$ cat config.mk
export PLATFORM = asap7
export DESIGN_NAME = coin_acceptor_flat
export DESIGN_NICKNAME = d
export VERILOG_FILES = /design/src/rtl/coin_acceptor_if.sv /design/src/rtl/coin_acceptor.sv /design/src/flat_wrapper.sv
export SDC_FILE = /design/constraint.sdc
export NUM_CORES = 1
export LEC_CHECK = 0
export BUFFER_PORTS_ARGS = -buffer_cell BUFx2_ASAP7_75t_R
export CAP_MARGIN = 20
export CORE_MARGIN = 1.2
export CORE_UTILIZATION = 59
export CORNER = WC
export DETAILED_ROUTE_END_ITERATION = 8
export PLACE_DENSITY = 0.89
export SLEW_MARGIN = 20
export SYNTH_ARGS = -nofsm -noshare
export SYNTH_HDL_FRONTEND = slang
export SYNTH_SLANG_ARGS = --single-unit
$ cat constraint.sdc
# times in ps, capacitances in fF
create_clock -name clk -period 460 [get_ports clk]
set_input_delay 46 -clock clk [delete_from_list [all_inputs] [get_ports clk]]
set_output_delay 46 -clock clk [all_outputs]
set_load 10 [all_outputs]
$ cat src/rtl/coin_acceptor_if.sv
// -----------------------------------------------------------------------------
// coin_acceptor_if
//   Issue bus between the coin acceptor and the vending machine FSM.
//
//   coin_code  2  00 none, 01 five, 10 ten (one-cycle code per coin)
//   sink_busy  1  vending machine not ready; 1 = hold issuing
//
//   master : coin acceptor (drives coin_code, observes sink_busy)
//   slave  : vending machine (observes coin_code, drives sink_busy)
// -----------------------------------------------------------------------------
interface coin_acceptor_if;
   logic [1:0] coin_code;
   logic       sink_busy;

   modport master (output coin_code, input sink_busy);
   modport slave  (input coin_code, output sink_busy);
endinterface

$ cat src/rtl/coin_acceptor.sv
// -----------------------------------------------------------------------------
// coin_acceptor
//   Front end of the vending machine. Two raw mechanical coin sensors are
//   synchronised, debounced and edge-detected. Valid insertions are queued in
//   a small FIFO and issued one at a time as a one-cycle code on the issue bus,
//   with an enforced idle gap between codes and backpressure from the sink.
//
// Parameters
//   DEBOUNCE_CYCLES  synced cycles a sensor must disagree before its level flips
//   MIN_GAP          cycles of coin_code=00 forced after every issued code
//   FIFO_DEPTH       pending-coin entries (power of two, >= 2)
//
// Ports
//   clk          clock, rising edge
//   rst          asynchronous reset, active low
//   sense_5      raw 5-unit sensor (asynchronous, bouncy)
//   sense_10     raw 10-unit sensor (asynchronous, bouncy)
//   enable       0 = reject every new coin
//   bus          issue bus (master): coin_code out, sink_busy in
//   coin_reject  one-cycle pulse per rejected insertion cycle
//   jam          level, both debounced sensors high
//   fifo_count   entries pending
//   credit_total running credit, saturating at 65535 (only with COIN_COUNT_EN)
//
// Optional feature macro: COIN_COUNT_EN
// -----------------------------------------------------------------------------
module coin_acceptor #(
   parameter int DEBOUNCE_CYCLES = 4,
   parameter int MIN_GAP         = 3,
   parameter int FIFO_DEPTH      = 4
) (
   input  logic                          clk,
   input  logic                          rst,
   input  logic                          sense_5,
   input  logic                          sense_10,
   input  logic                          enable,
   coin_acceptor_if.master               bus,
   output logic                          coin_reject,
   output logic                          jam,
   output logic [$clog2(FIFO_DEPTH):0]   fifo_count
`ifdef COIN_COUNT_EN
   ,
   output logic [15:0]                   credit_total
`endif
);

   localparam int PTR_W   = $clog2(FIFO_DEPTH);
   localparam int FCNT_W  = PTR_W + 1;
   localparam int DBC_W   = $clog2(DEBOUNCE_CYCLES);
   localparam int GAP_W   = (MIN_GAP > 2) ? $clog2(MIN_GAP - 1) : 1;

   localparam logic [DBC_W-1:0]  DB_LAST  = DBC_W'(DEBOUNCE_CYCLES - 1);
   localparam logic [FCNT_W-1:0] FULL_CNT = FCNT_W'(FIFO_DEPTH);
   // The gap is MIN_GAP zero cycles: ISSUE->GAP edge, MIN_GAP-1 GAP cycles
   // and the final IDLE cycle that performs the next pop.
   localparam logic [GAP_W-1:0]  GAP_LAST = GAP_W'((MIN_GAP > 2) ? MIN_GAP - 2 : 0);

   typedef enum logic [1:0] {S_IDLE, S_ISSUE, S_GAP} state_t;

   // Channel index 0 = five, 1 = ten.
   logic [1:0]       sense;
   logic [1:0]       sync1, sync2;
   logic [1:0]       db_lvl, db_lvl_d;
   logic [DBC_W-1:0] db_cnt [2];
   logic [1:0]       sync_fill;
   logic             armed;

   logic [1:0]       ev;
   logic             any_ev, both_ev, fifo_full, reject, push, pop;
   logic [1:0]       push_code;

   logic [1:0]       fifo_mem [FIFO_DEPTH];
   logic [PTR_W-1:0] wr_ptr, rd_ptr;

   state_t           state;
   logic [1:0]       coin_code_r;
   logic [GAP_W-1:0] gap_cnt;

   assign sense = {sense_10, sense_5};

   // ---- synchronise + debounce -------------------------------------------
   always_ff @(posedge clk or negedge rst) begin
      if (!rst) begin
         sync1    <= '0;
         sync2    <= '0;
         db_lvl   <= '0;
         db_lvl_d <= '0;
         for (int i = 0; i < 2; i++) db_cnt[i] <= '0;
      end else begin
         sync1    <= sense;
         sync2    <= sync1;
         db_lvl_d <= db_lvl;
         for (int i = 0; i < 2; i++) begin
            if (sync2[i] != db_lvl[i]) begin
               if (db_cnt[i] == DB_LAST) begin
                  db_lvl[i] <= sync2[i];
                  db_cnt[i] <= '0;
               end else begin
                  db_cnt[i] <= db_cnt[i] + 1'b1;
               end
            end else begin
               db_cnt[i] <= '0;
            end
         end
      end
   end

   // ---- arming -------------------------------------------------------------
   // The reset-cleared levels do not count as "seen low": arming waits until
   // the synchronisers hold real samples and both sensors read low with low
   // debounced levels. A sensor held high through reset therefore has to be
   // released before it can produce a coin.
   always_ff @(posedge clk or negedge rst) begin
      if (!rst) begin
         sync_fill <= '0;
         armed     <= 1'b0;
      end else begin
         sync_fill <= {sync_fill[0], 1'b1};
         if (sync_fill[1] && (db_lvl == 2'b00) && (sync2 == 2'b00))
            armed <= 1'b1;
      end
   end

   // ---- event / accept-reject ----------------------------------------------
   assign ev        = db_lvl & ~db_lvl_d & {2{armed}};
   assign any_ev    = |ev;
   assign both_ev   = &ev;
   // Fullness is the registered count, i.e. before any same-cycle pop.
   assign fifo_full = (fifo_count == FULL_CNT);
   // A coin seen while the other sensor is already high is treated as jammed
   // even before the registered jam flag has caught up.
   assign reject    = any_ev & (~enable | jam | (&db_lvl) | both_ev | fifo_full);
   assign push      = any_ev & ~reject;
   assign push_code = ev[0] ? 2'b01 : 2'b10;
   assign pop       = (state == S_IDLE) && (fifo_count != '0) && !bus.sink_busy;

   always_ff @(posedge clk or negedge rst) begin
      if (!rst) begin
         coin_reject <= 1'b0;
         jam         <= 1'b0;
      end else begin
         coin_reject <= reject;
         jam         <= &db_lvl;
      end
   end

   // ---- FIFO ----------------------------------------------------------------
   // Storage is data only; pointers and count carry all the state.
   always_ff @(posedge clk) begin
      if (push) fifo_mem[wr_ptr] <= push_code;
   end

   always_ff @(posedge clk or negedge rst) begin
      if (!rst) begin
         wr_ptr     <= '0;
         rd_ptr     <= '0;
         fifo_count <= '0;
      end else begin
         if (push) wr_ptr <= wr_ptr + 1'b1;
         if (pop)  rd_ptr <= rd_ptr + 1'b1;
         case ({push, pop})
            2'b10:   fifo_count <= fifo_count + 1'b1;
            2'b01:   fifo_count <= fifo_count - 1'b1;
            default: fifo_count <= fifo_count;
         endcase
      end
   end

   // ---- issue scheduler -----------------------------------------------------
   always_ff @(posedge clk or negedge rst) begin
      if (!rst) begin
         state       <= S_IDLE;
         coin_code_r <= 2'b00;
         gap_cnt     <= '0;
      end else begin
         case (state)
            S_IDLE: begin
               if (pop) begin
                  coin_code_r <= fifo_mem[rd_ptr];
                  state       <= S_ISSUE;
               end
            end
            S_ISSUE: begin
               coin_code_r <= 2'b00;
               gap_cnt     <= '0;
               state       <= (MIN_GAP > 1) ? S_GAP : S_IDLE;
            end
            S_GAP: begin
               if (gap_cnt == GAP_LAST) state <= S_IDLE;
               else                     gap_cnt <= gap_cnt + 1'b1;
            end
            default: begin
               state       <= S_IDLE;
               coin_code_r <= 2'b00;
            end
         endcase
      end
   end

   assign bus.coin_code = coin_code_r;

`ifdef COIN_COUNT_EN
   function automatic logic [15:0] sat_add16(input logic [15:0] a, input logic [4:0] b);
      logic [16:0] s;
      s = {1'b0, a} + {12'b0, b};
      return s[16] ? 16'hFFFF : s[15:0];
   endfunction

   // Credited on the pop edge so the total moves with the valid code.
   always_ff @(posedge clk or negedge rst) begin
      if (!rst) begin
         credit_total <= '0;
      end else if (pop) begin
         credit_total <= sat_add16(credit_total,
                                   (fifo_mem[rd_ptr] == 2'b01) ? 5'd5 : 5'd10);
      end
   end
`endif

endmodule

$ cat src/flat_wrapper.sv
// flat-port wrapper written by rule: the top's interface ports become plain ports
module coin_acceptor_flat 
#(
   parameter int DEBOUNCE_CYCLES = 4,
   parameter int MIN_GAP         = 3,
   parameter int FIFO_DEPTH      = 4
)
  (clk, rst, sense_5, sense_10, enable, coin_reject, jam, fifo_count, bus_coin_code, bus_sink_busy);
  coin_acceptor_if bus_i ();
  input  logic clk;
  input  logic rst;
  input  logic sense_5;
  input  logic sense_10;
  input  logic enable;
  output logic coin_reject;
  output logic jam;
  output logic [$clog2(FIFO_DEPTH):0] fifo_count;
  output wire logic [$bits(bus_i.coin_code)-1:0] bus_coin_code;
  input wire logic [$bits(bus_i.sink_busy)-1:0] bus_sink_busy;
  assign bus_coin_code = bus_i.coin_code;
  assign bus_i.sink_busy = bus_sink_busy;
  coin_acceptor #(.DEBOUNCE_CYCLES(DEBOUNCE_CYCLES), .MIN_GAP(MIN_GAP), .FIFO_DEPTH(FIFO_DEPTH)) u_core (.clk(clk), .rst(rst), .sense_5(sense_5), .sense_10(sense_10), .enable(enable), .bus(bus_i), .coin_reject(coin_reject), .jam(jam), .fifo_count(fifo_count));
endmodule
* Word-level counts from Yosys, hierarchy flattened *
Memory sizes are Yosys's and may differ from the RTL's.
Cells that the tools add are included.

operators by class
  $add $sub $neg = 7
  equality and inequality tests = 11
  multiplexer cells = 15
  bitwise operators = 12
  reductions and logical operators = 18

operators with widths
  cell                                                                     count
  2-bit two-way mux                                                        8
  2-bit AND reduction                                                      6
  2-bit by 1-bit adder with 2-bit output, second input constant            4
  2-bit equality test, second input constant                               4
  2-bit logical NOT                                                        3
  2-bit one-hot mux with 3 select lines                                    1
  3-bit one-hot mux with 2 select lines                                    1
  2-bit bitwise AND                                                        2
  2-bit by 1-bit equality test with 1-bit output, second input constant    2
  1-bit logical AND                                                        4
  2-bit by 1-bit inequality test with 1-bit output, second input constant  2
  1-bit OR                                                                 4
  2-bit one-hot mux with 2 select lines                                    1
  2-bit nonzero test                                                       2
  3-bit by 1-bit adder with 3-bit output, second input constant            1
  3-bit equality test, second input constant                               1
  1-bit two-way mux                                                        3
  1-bit NOT                                                                3
  3-bit nonzero test                                                       1
  3-bit by 1-bit subtractor with 3-bit output, second input constant       1
  1-bit bitwise AND                                                        2
  1-bit inequality test                                                    2
  2-bit NOT                                                                1
  1-bit one-hot mux with 2 select lines                                    1
  3 further kinds                                                          3

storage, ports and cells
  flip-flop bits (word level) = 29
  bits in writable memories = 8
  input port bits = 6
  output and inout port bits = 7
  memories = 1

memory list
  memory           words  bits a word  rd ports  clocked after memory_dff  wr ports  line                 text
  u_core.fifo_mem  4      2            1         0                         1         coin_acceptor.sv:72  logic [1:0] fifo_mem [FIFO_DEPTH];

* Depth between registers and ports, before layout *
Gate-level depths: netlist of run 1.

  depth after elaboration = 11
  gate-level depth with buffers = 7
  mapped depth without buffers = 6

* Worst setup path before layout of run 1 *
No wires, ideal clock.

  kind = register -> register
  start point = register u_core.fifo_count[0]
  end point = register u_core.fifo_count[1]
  setup time = 40.2 ps
  arrival = 352.0 ps
  data required time = 419.8 ps
  slack = 67.8 ps
  cell stages (with the launch flop) = 5
  buffers on the path = 0
  clock period less this slack = 392.2 ps
  cell sequence = DFFASRHQNx1 -> INVx1 -> AND5x1 -> AO21x2 -> XNOR2x1

between the ends
  cells in the longest elaborated chain, start to end = 7

ends and longest elaborated chain
  element                                                                                line                  text
  from (decl)                                                                            coin_acceptor.sv:40   output logic [$clog2(FIFO_DEPTH):0] fifo_count
  from (signal assigned)                                                                 coin_acceptor.sv:162  2'b10: fifo_count <= fifo_count + 1'b1;
  from (signal assigned)                                                                 coin_acceptor.sv:163  2'b01: fifo_count <= fifo_count - 1'b1;
  from (signal assigned)                                                                 coin_acceptor.sv:164  default: fifo_count <= fifo_count;
  3-bit equality test                                                                    coin_acceptor.sv:129  assign fifo_full = (fifo_count == FULL_CNT);
  1-bit OR                                                                               coin_acceptor.sv:132  assign reject = any_ev & (~enable | jam | (&db_lvl) | both_ev | fifo_full);
  1-bit bitwise AND                                                                      coin_acceptor.sv:132
  1-bit NOT                                                                              coin_acceptor.sv:133  assign push = any_ev & ~reject;
  1-bit bitwise AND                                                                      coin_acceptor.sv:133
  2-bit by 1-bit equality test with 1-bit output or 2-bit equality test (tied branches)  coin_acceptor.sv:161  case ({push, pop})
  3-bit one-hot mux with 2 select lines or 2-bit nonzero test (tied branches)            --

Parallel ways exist; a longest one is shown, timed or not.
A chain may end at the register's enable or synchronous reset.

* Worst setup path in the final report of run 1 *
  start point = register u_core.db_lvl[0]
  end point = memory u_core.fifo_mem[2][1]

between the ends
  cells in the longest elaborated chain, start to end = 10

ends and longest elaborated chain
  element                                  line                  text
  from (decl)                              coin_acceptor.sv:63   logic [1:0] db_lvl, db_lvl_d;
  from (signal, indexed assignment)        coin_acceptor.sv:96   db_lvl[i] <= sync2[i];
  2-bit bitwise AND (2 in series)          coin_acceptor.sv:125  assign ev = db_lvl & ~db_lvl_d & {2{armed}};
  2-bit AND reduction                      coin_acceptor.sv:127  assign both_ev = &ev;
  1-bit OR (2 in series)                   coin_acceptor.sv:132
  1-bit bitwise AND                        coin_acceptor.sv:132
  1-bit NOT                                coin_acceptor.sv:133
  1-bit bitwise AND                        coin_acceptor.sv:133
  1-bit two-way mux                        coin_acceptor.sv:150  if (push) fifo_mem[wr_ptr] <= push_code;
  1-bit two-way mux (not written as such)  coin_acceptor.sv:150
  to (decl)                                coin_acceptor.sv:72

Parallel ways exist; a longest one is shown, timed or not.

==> flow_metrics.tcl, run 1 <==
set metrics [dict create \
    worstPathArrival_ps 452 \
    rows 22 \
    worst_pin_slew_ps 187.3 \
    final_util 0.7590 \
    fin_setup_tns_ps 0 \
    fin_crit_sh 0.8630 \
    final_layout_size_suffix_gt1_frac 0.3267 \
    whs_ps 12.85 \
    min_path_type "in -> reg" \
    critPathMaxStageDelay_ps 129 \
    design_area_um2 28.24 \
    startpoint_type "register" \
    postCtsSetupRepairBufs 0 \
    cp_slowest_cell "DFFASRHQNx1" \
    vdd_drop_max_mv 4.186 \
    drt-m2-wl_um 126 \
    status "finished clean" \
    crit_chain "OA211x2, OA21x2, AND3x4, AND3x1, OA21x2" \
    hpwl_um 259.5 \
    vias 1414 \
    route.m3.wl_um 176 \
    finalClockSkew_ps 8.499 \
    routed_wl_um 341 \
    fmax_ghz 2.519 \
    end_kind "register" \
    finalPower_mw 0.3446 \
    cts-buffers-inserted 5 \
    worstSetupPathType "reg -> reg" \
    coreArea_um2 37.21 \
    wl_per_cell_um 1.386 \
    fill_cells 172 \
    rsz0062_at_grt "false" \
    holdBufCountCts 5 \
    synth_area_um2 23.84 \
    firstDrtPassIters 2 \
    slew_headroom 0.4147 \
    yosysSeqAreaShare 0.5590 \
    grtUsageTotal 0.05865 \
    pin_count 13 \
    maxSlewViolCount 0 \
    via_per_inst 5.748 \
    pwr_density_cell_mw_per_mm2 12200 \
    place_area_um2 27.19 \
    grt_max_degree 30 \
    crit_top_cell "OA21x2" \
    grt_pass1_vias 1348 \
    htree_levels 2 \
    clk_path_buf_depth 2 \
    fp.dieH_um 8.756 \
    drt_iter0_drc 28 \
    die_area_um2 76.67 \
    cts_sinks 37 \
    nNetsFinal 207 \
    routed.top_layer "M5" \
    grt_pass1_wl_um 585 \
    synthDistinctLibCells 32 \
    cp.required_ps 515 \
    cp_max_fo 6 \
    n_antenna_cell 0 \
    multi_input_comb_area_um2 8.938 \
    hold_viol 0 \
    start_util 0.6407 \
    syn_area_per_cell_um2 0.1611 \
    wl_m4_um 26 \
    clk_latency_ps 77 \
    port-buffer-count 12 \
    yosysWarningCount 1 \
    syn_inst 148 \
    fp.dieW_um 8.756 \
    ant_nets 0 \
    ctsResizeCount 0 \
    cts.clk_slew.worst_paths_ps 49 \
    leakage_nw 245.9 \
    synth-seq-cells 37 \
    maxCapViolCount 0 \
    gr-total-overflow 0 \
    seq_area_um2 13.33 \
    fin_crit_ps 397.0 \
    place_congestion 0.4978 \
    cts-root-buf "BUFx2" \
    areaGrowthSynthToFinish_pct 18.47 \
    cts_tree "done" \
    setup_violations 0 \
    post-route-drc-count 0 \
]
==> critical path, delay by kind of cell, from the launching register on <==
family	cells	cell delay [ps]
AND/OR/NAND/NOR	2	103
AO/OA/AOI/OAI	3	142
flip-flops	1	129
==> cell usage in the layout, fill, tap and decap left out, types with 2 or more instances in the layout <==
master	instances
OA21x2	6
BUFx2	26
XNOR2x2	4
XOR2x2	4
AOI21x1	3
AND3x4	2
OR4x1	3
AO21x1	7
AND3x1	7
TIEHIx1	30
XNOR2x1	2
AND4x2	3
NOR2x1	8
INVx1	25
NAND2x1	7
DFFHQNx1	8
OAI21x1	3
OR3x1	3
INVx2	2
AND2x2	5
DFFASRHQNx1	29
OA211x2	3
AO21x2	3
==> metrics by stage <==
step	setup WS, ps	cells
floorplan	67.81	177
finish	63.03	246
detailed placement	74.30	233
global placement	80.01	233
CTS	66.29	246
global route	58.07	246
==> registers in the layout, indices dropped and copies added (netlist names) <==
register	flops
u_core.state	2
u_core.jam	1
u_core.bus.coin_code	2
u_core.rd_ptr	2
u_core.sync2	2
u_core.sync1	2
u_core.coin_reject	1
u_core.db_lvl_d	2
u_core.sync_fill	2
u_core.fifo_count	3
u_core.db_lvl	2
u_core.db_cnt	4
u_core.armed	1
u_core.wr_ptr	2
u_core.gap_cnt	1
u_core.fifo_mem	8
==> synth_stat cells (all sizes together) <==
master	n	share of area
AND3	9	0.043
DFFHQN	8	0.098
BUF	2	0.0092
XOR2	4	0.027
OR3	3	0.011
OA211	3	0.015
INV	28	0.055
OR4	3	0.013
XNOR2	6	0.042
DFFASRHQN	29	0.46
AND4	3	0.015
MAJ	1	0.0055
AO21	10	0.039
AND2	5	0.018
OA21	6	0.026
AOI21	3	0.015
OA22	1	0.0061
OR2	2	0.0086
OAI21	3	0.015
TIEHI	1	0.0018
AO22	1	0.0061
NAND2	7	0.026
NOR2	8	0.029
NAND3	1	0.012
AND5	1	0.0049
==> where the power goes <==
part / switching (mW) / internal (mW) / leakage [nW]
combinational: 0.0842 / 0.0748 / 141
clock: 0.0220 / 0.0176 / 9.90
sequential: 0.0280 / 0.118 / 94.7
==> kinds of logic after synthesis <==
| group | share of synthesized area |
|---|---|
| flip-flops | 0.5590 |
| AO/OA/AOI/OAI | 0.1205 |
| adder cells (fa/ha/maj) | 0.005505 |
| other | 0.001835 |
| XOR/XNOR | 0.06850 |
| buffers and inverters | 0.06422 |
| AND/OR/NAND/NOR | 0.1804 |
==> final timing paths <==
path | start | endpoint | slack (ps) | cells after the start
worst min-delay path | sense_10 | u_core.sync1[1] | 13 | 3
worst min register to register | u_core.sync_fill[0] | u_core.sync_fill[1] | 66 | 1
worst max-delay path | u_core.db_lvl[0] | u_core.fifo_mem[2][1] | 63 | 5
min in group asynchronous | rst | u_core.state[1] | 16 | 2
worst max register to register | u_core.db_lvl[0] | u_core.fifo_mem[2][1] | 63 | 5
max in group asynchronous | rst | u_core.wr_ptr[0] | 394 | 2
==> layer usage <==
| metal | global-route usage | vias up |
|---|---|---|
| M7 | 0 | - |
| M6 | 0 | 0 |
| M5 | 0.02327 | 0 |
| M4 | 0.02236 | 13 |
| M3 | 0.1183 | 79 |
| M2 | 0.1239 | 775 |
| M1 | - | 547 |
==> layout make-up <==
type / count / share of cell area
sequential: 37 / 0.4719
multi-input combinational: 80 / 0.3165
timing repair buffer: 19 / 0.04904
inverter: 28 / 0.04646
tie: 30 / 0.04646
tap: 44 / 0.04543
clock buffer: 8 / 0.02426
Power figures use the tool's default switching activity.
==> inputs of run 2 (changes only) <==
==> constraint.sdc (replaced) <==
# times in ps, capacitances in fF
create_clock -name clk -period 460 [get_ports clk]
set_input_delay 115 -clock clk [delete_from_list [all_inputs] [get_ports clk]]
set_output_delay 115 -clock clk [all_outputs]
set_load 10 [all_outputs]
==> run 2 against run 1 <==
Effect of this change: first-iteration DRC count unchanged; worst hold slack better by 12 ps; sequential share of layout area rose by 0.12 points; via count fell by 2.9%; highest routed layer unchanged; combinational power about the same; clock skew is 0.95 ps higher; sequential power about the same; setup slack got worse by 34 ps; power is 3.9% higher; wire length shrank 3.8%.
==> flow_metrics.tcl, run 2 (synthesis results as in run 1) <==
set metrics [dict create \
    status "finished clean" \
    htree_levels 2 \
    routed_wl_um 328 \
    pwr_density_cell_mw_per_mm2 12710 \
    cp_max_fo 5 \
    vdd_drop_max_mv 4.697 \
    startpoint_type "register" \
    grt_max_degree 30 \
    wl_per_cell_um 1.361 \
    final_layout_size_suffix_gt1_frac 0.3096 \
    gr-total-overflow 0 \
    fin_crit_ps 430.8 \
    rows 22 \
    largest-register "u_core.fifo_mem" \
    finalPower_mw 0.3579 \
    hold_viol 0 \
    fp.dieW_um 8.756 \
    layout_common_cells "30 x TIEHIx1, 29 x DFFASRHQNx1, 25 x INVx1" \
    leakage_nw 248.7 \
    pin_count 13 \
    worst_pin_slew_ps 191.8 \
    holdBufCountCts 0 \
    start_util 0.6407 \
    worstPathArrival_ps 316 \
    nNetsFinal 202 \
    cts_tree "done" \
    port-buffer-count 12 \
    cts_sinks 37 \
    clk_path_buf_depth 2 \
    worstSetupPathType "reg -> out" \
    min_path_type "in -> reg" \
    cts.clk_slew.worst_paths_ps 58 \
    grtUsageTotal 0.05728 \
    post-route-drc-count 0 \
    setup_violations 0 \
    cts-root-buf "BUFx2" \
    place_congestion 0.5107 \
    finalClockSkew_ps 9.448 \
    n_antenna_cell 0 \
    ctsResizeCount 0 \
    rsz0062_at_grt "false" \
    slew_headroom 0.4006 \
    fin_crit_sh 0.9365 \
    grt_pass1_wl_um 566 \
    grt_pass1_vias 1314 \
    via_per_inst 5.697 \
    firstDrtPassIters 2 \
    areaGrowthSynthToFinish_pct 18.17 \
    reg.largest.list "u_core.fifo_mem: 8 flops, u_core.db_cnt: 4 flops, u_core.fifo_count: 3 flops" \
    coreArea_um2 37.21 \
    vias 1373 \
    ant_nets 0 \
    fin_setup_tns_ps 0 \
    cts-buffers-inserted 5 \
    end_kind "primary output" \
    drt_iter0_drc 28 \
    fmax_ghz 2.321 \
    largest_reg_flops 8 \
    maxSlewViolCount 0 \
    r2r_slack_ps 56 \
    final_util 0.7571 \
    cp.required_ps 345 \
    final_common_cell "TIEHIx1" \
    hpwl_um 241.5 \
    die_area_um2 76.67 \
    maxCapViolCount 0 \
    clk_latency_ps 81 \
    fp.dieH_um 8.756 \
    postCtsSetupRepairBufs 0 \
]
==> run 2: area by class of cell <==
| class | count | area, um^2 |
|---|---|---|
| clock buffers | 6 | 0.8019 |
| clock inverters | 2 | 0.1750 |
| fillers | 163 | 9.040 |
| inverters | 28 | 1.312 |
| multi-input cells | 80 | 8.938 |
| flip-flops and latches | 37 | 13.33 |
| well taps | 44 | 1.283 |
| tie cells | 30 | 1.312 |
| repair buffers | 14 | 1.021 |
==> run 2: per-stage QoR <==
| step | worst slack, ps | std cells | hold WS (ps) | area (um^2) |
|---|---|---|---|---|
| 2_1_floorplan | 67.81 | 177 | 67.23 | 25.11 |
| 3_3_place_gp | 71.81 | 233 | 67.83 | 27.19 |
| 3_5_place_dp | 60.34 | 233 | 68.21 | 27.19 |
| 4_1_cts | 26.99 | 241 | 20.69 | 28.17 |
| 5_1_grt | 14.40 | 241 | 13.28 | 28.17 |
| 6_report | 29.22 | 241 | 24.65 | 28.17 |
==> run 2: layer usage <==
layer,track usage,wire (um)
M3,0.1154,166
M6,0,0
M4,0.02130,29
M2,0.1212,123
M7,0,0
M5,0.02271,7
==> run 2: final timing paths <==
| kind | end | depth (start not counted) | from |
|---|---|---|---|
| worst min register to register | u_core.sync_fill[1] | 1 | u_core.sync_fill[0] |
| worst max-delay path | fifo_count[0] | 3 | u_core.fifo_count[0] |
| max in group asynchronous | u_core.sync2[1] | 1 | rst |
| worst max register to register | u_core.fifo_count[1] | 5 | u_core.state[0] |
| worst min-delay path | u_core.sync1[0] | 1 | sense_5 |
| min in group asynchronous | u_core.gap_cnt | 1 | rst |
==> run 2: power breakdown <==
group	total [mW]	leakage (nW)	switching [mW]	internal [mW]
logic	0.159	137	0.0843	0.0744
clock network	0.0539	17.4	0.0262	0.0277
registers	0.145	94.7	0.0275	0.118
==> run 2: worst max-delay path, cell delays in order, from the launching register on <==
cell and delay (ps):
DFFASRHQNx1 104, BUFx2 48, INVx1 21, BUFx2 60
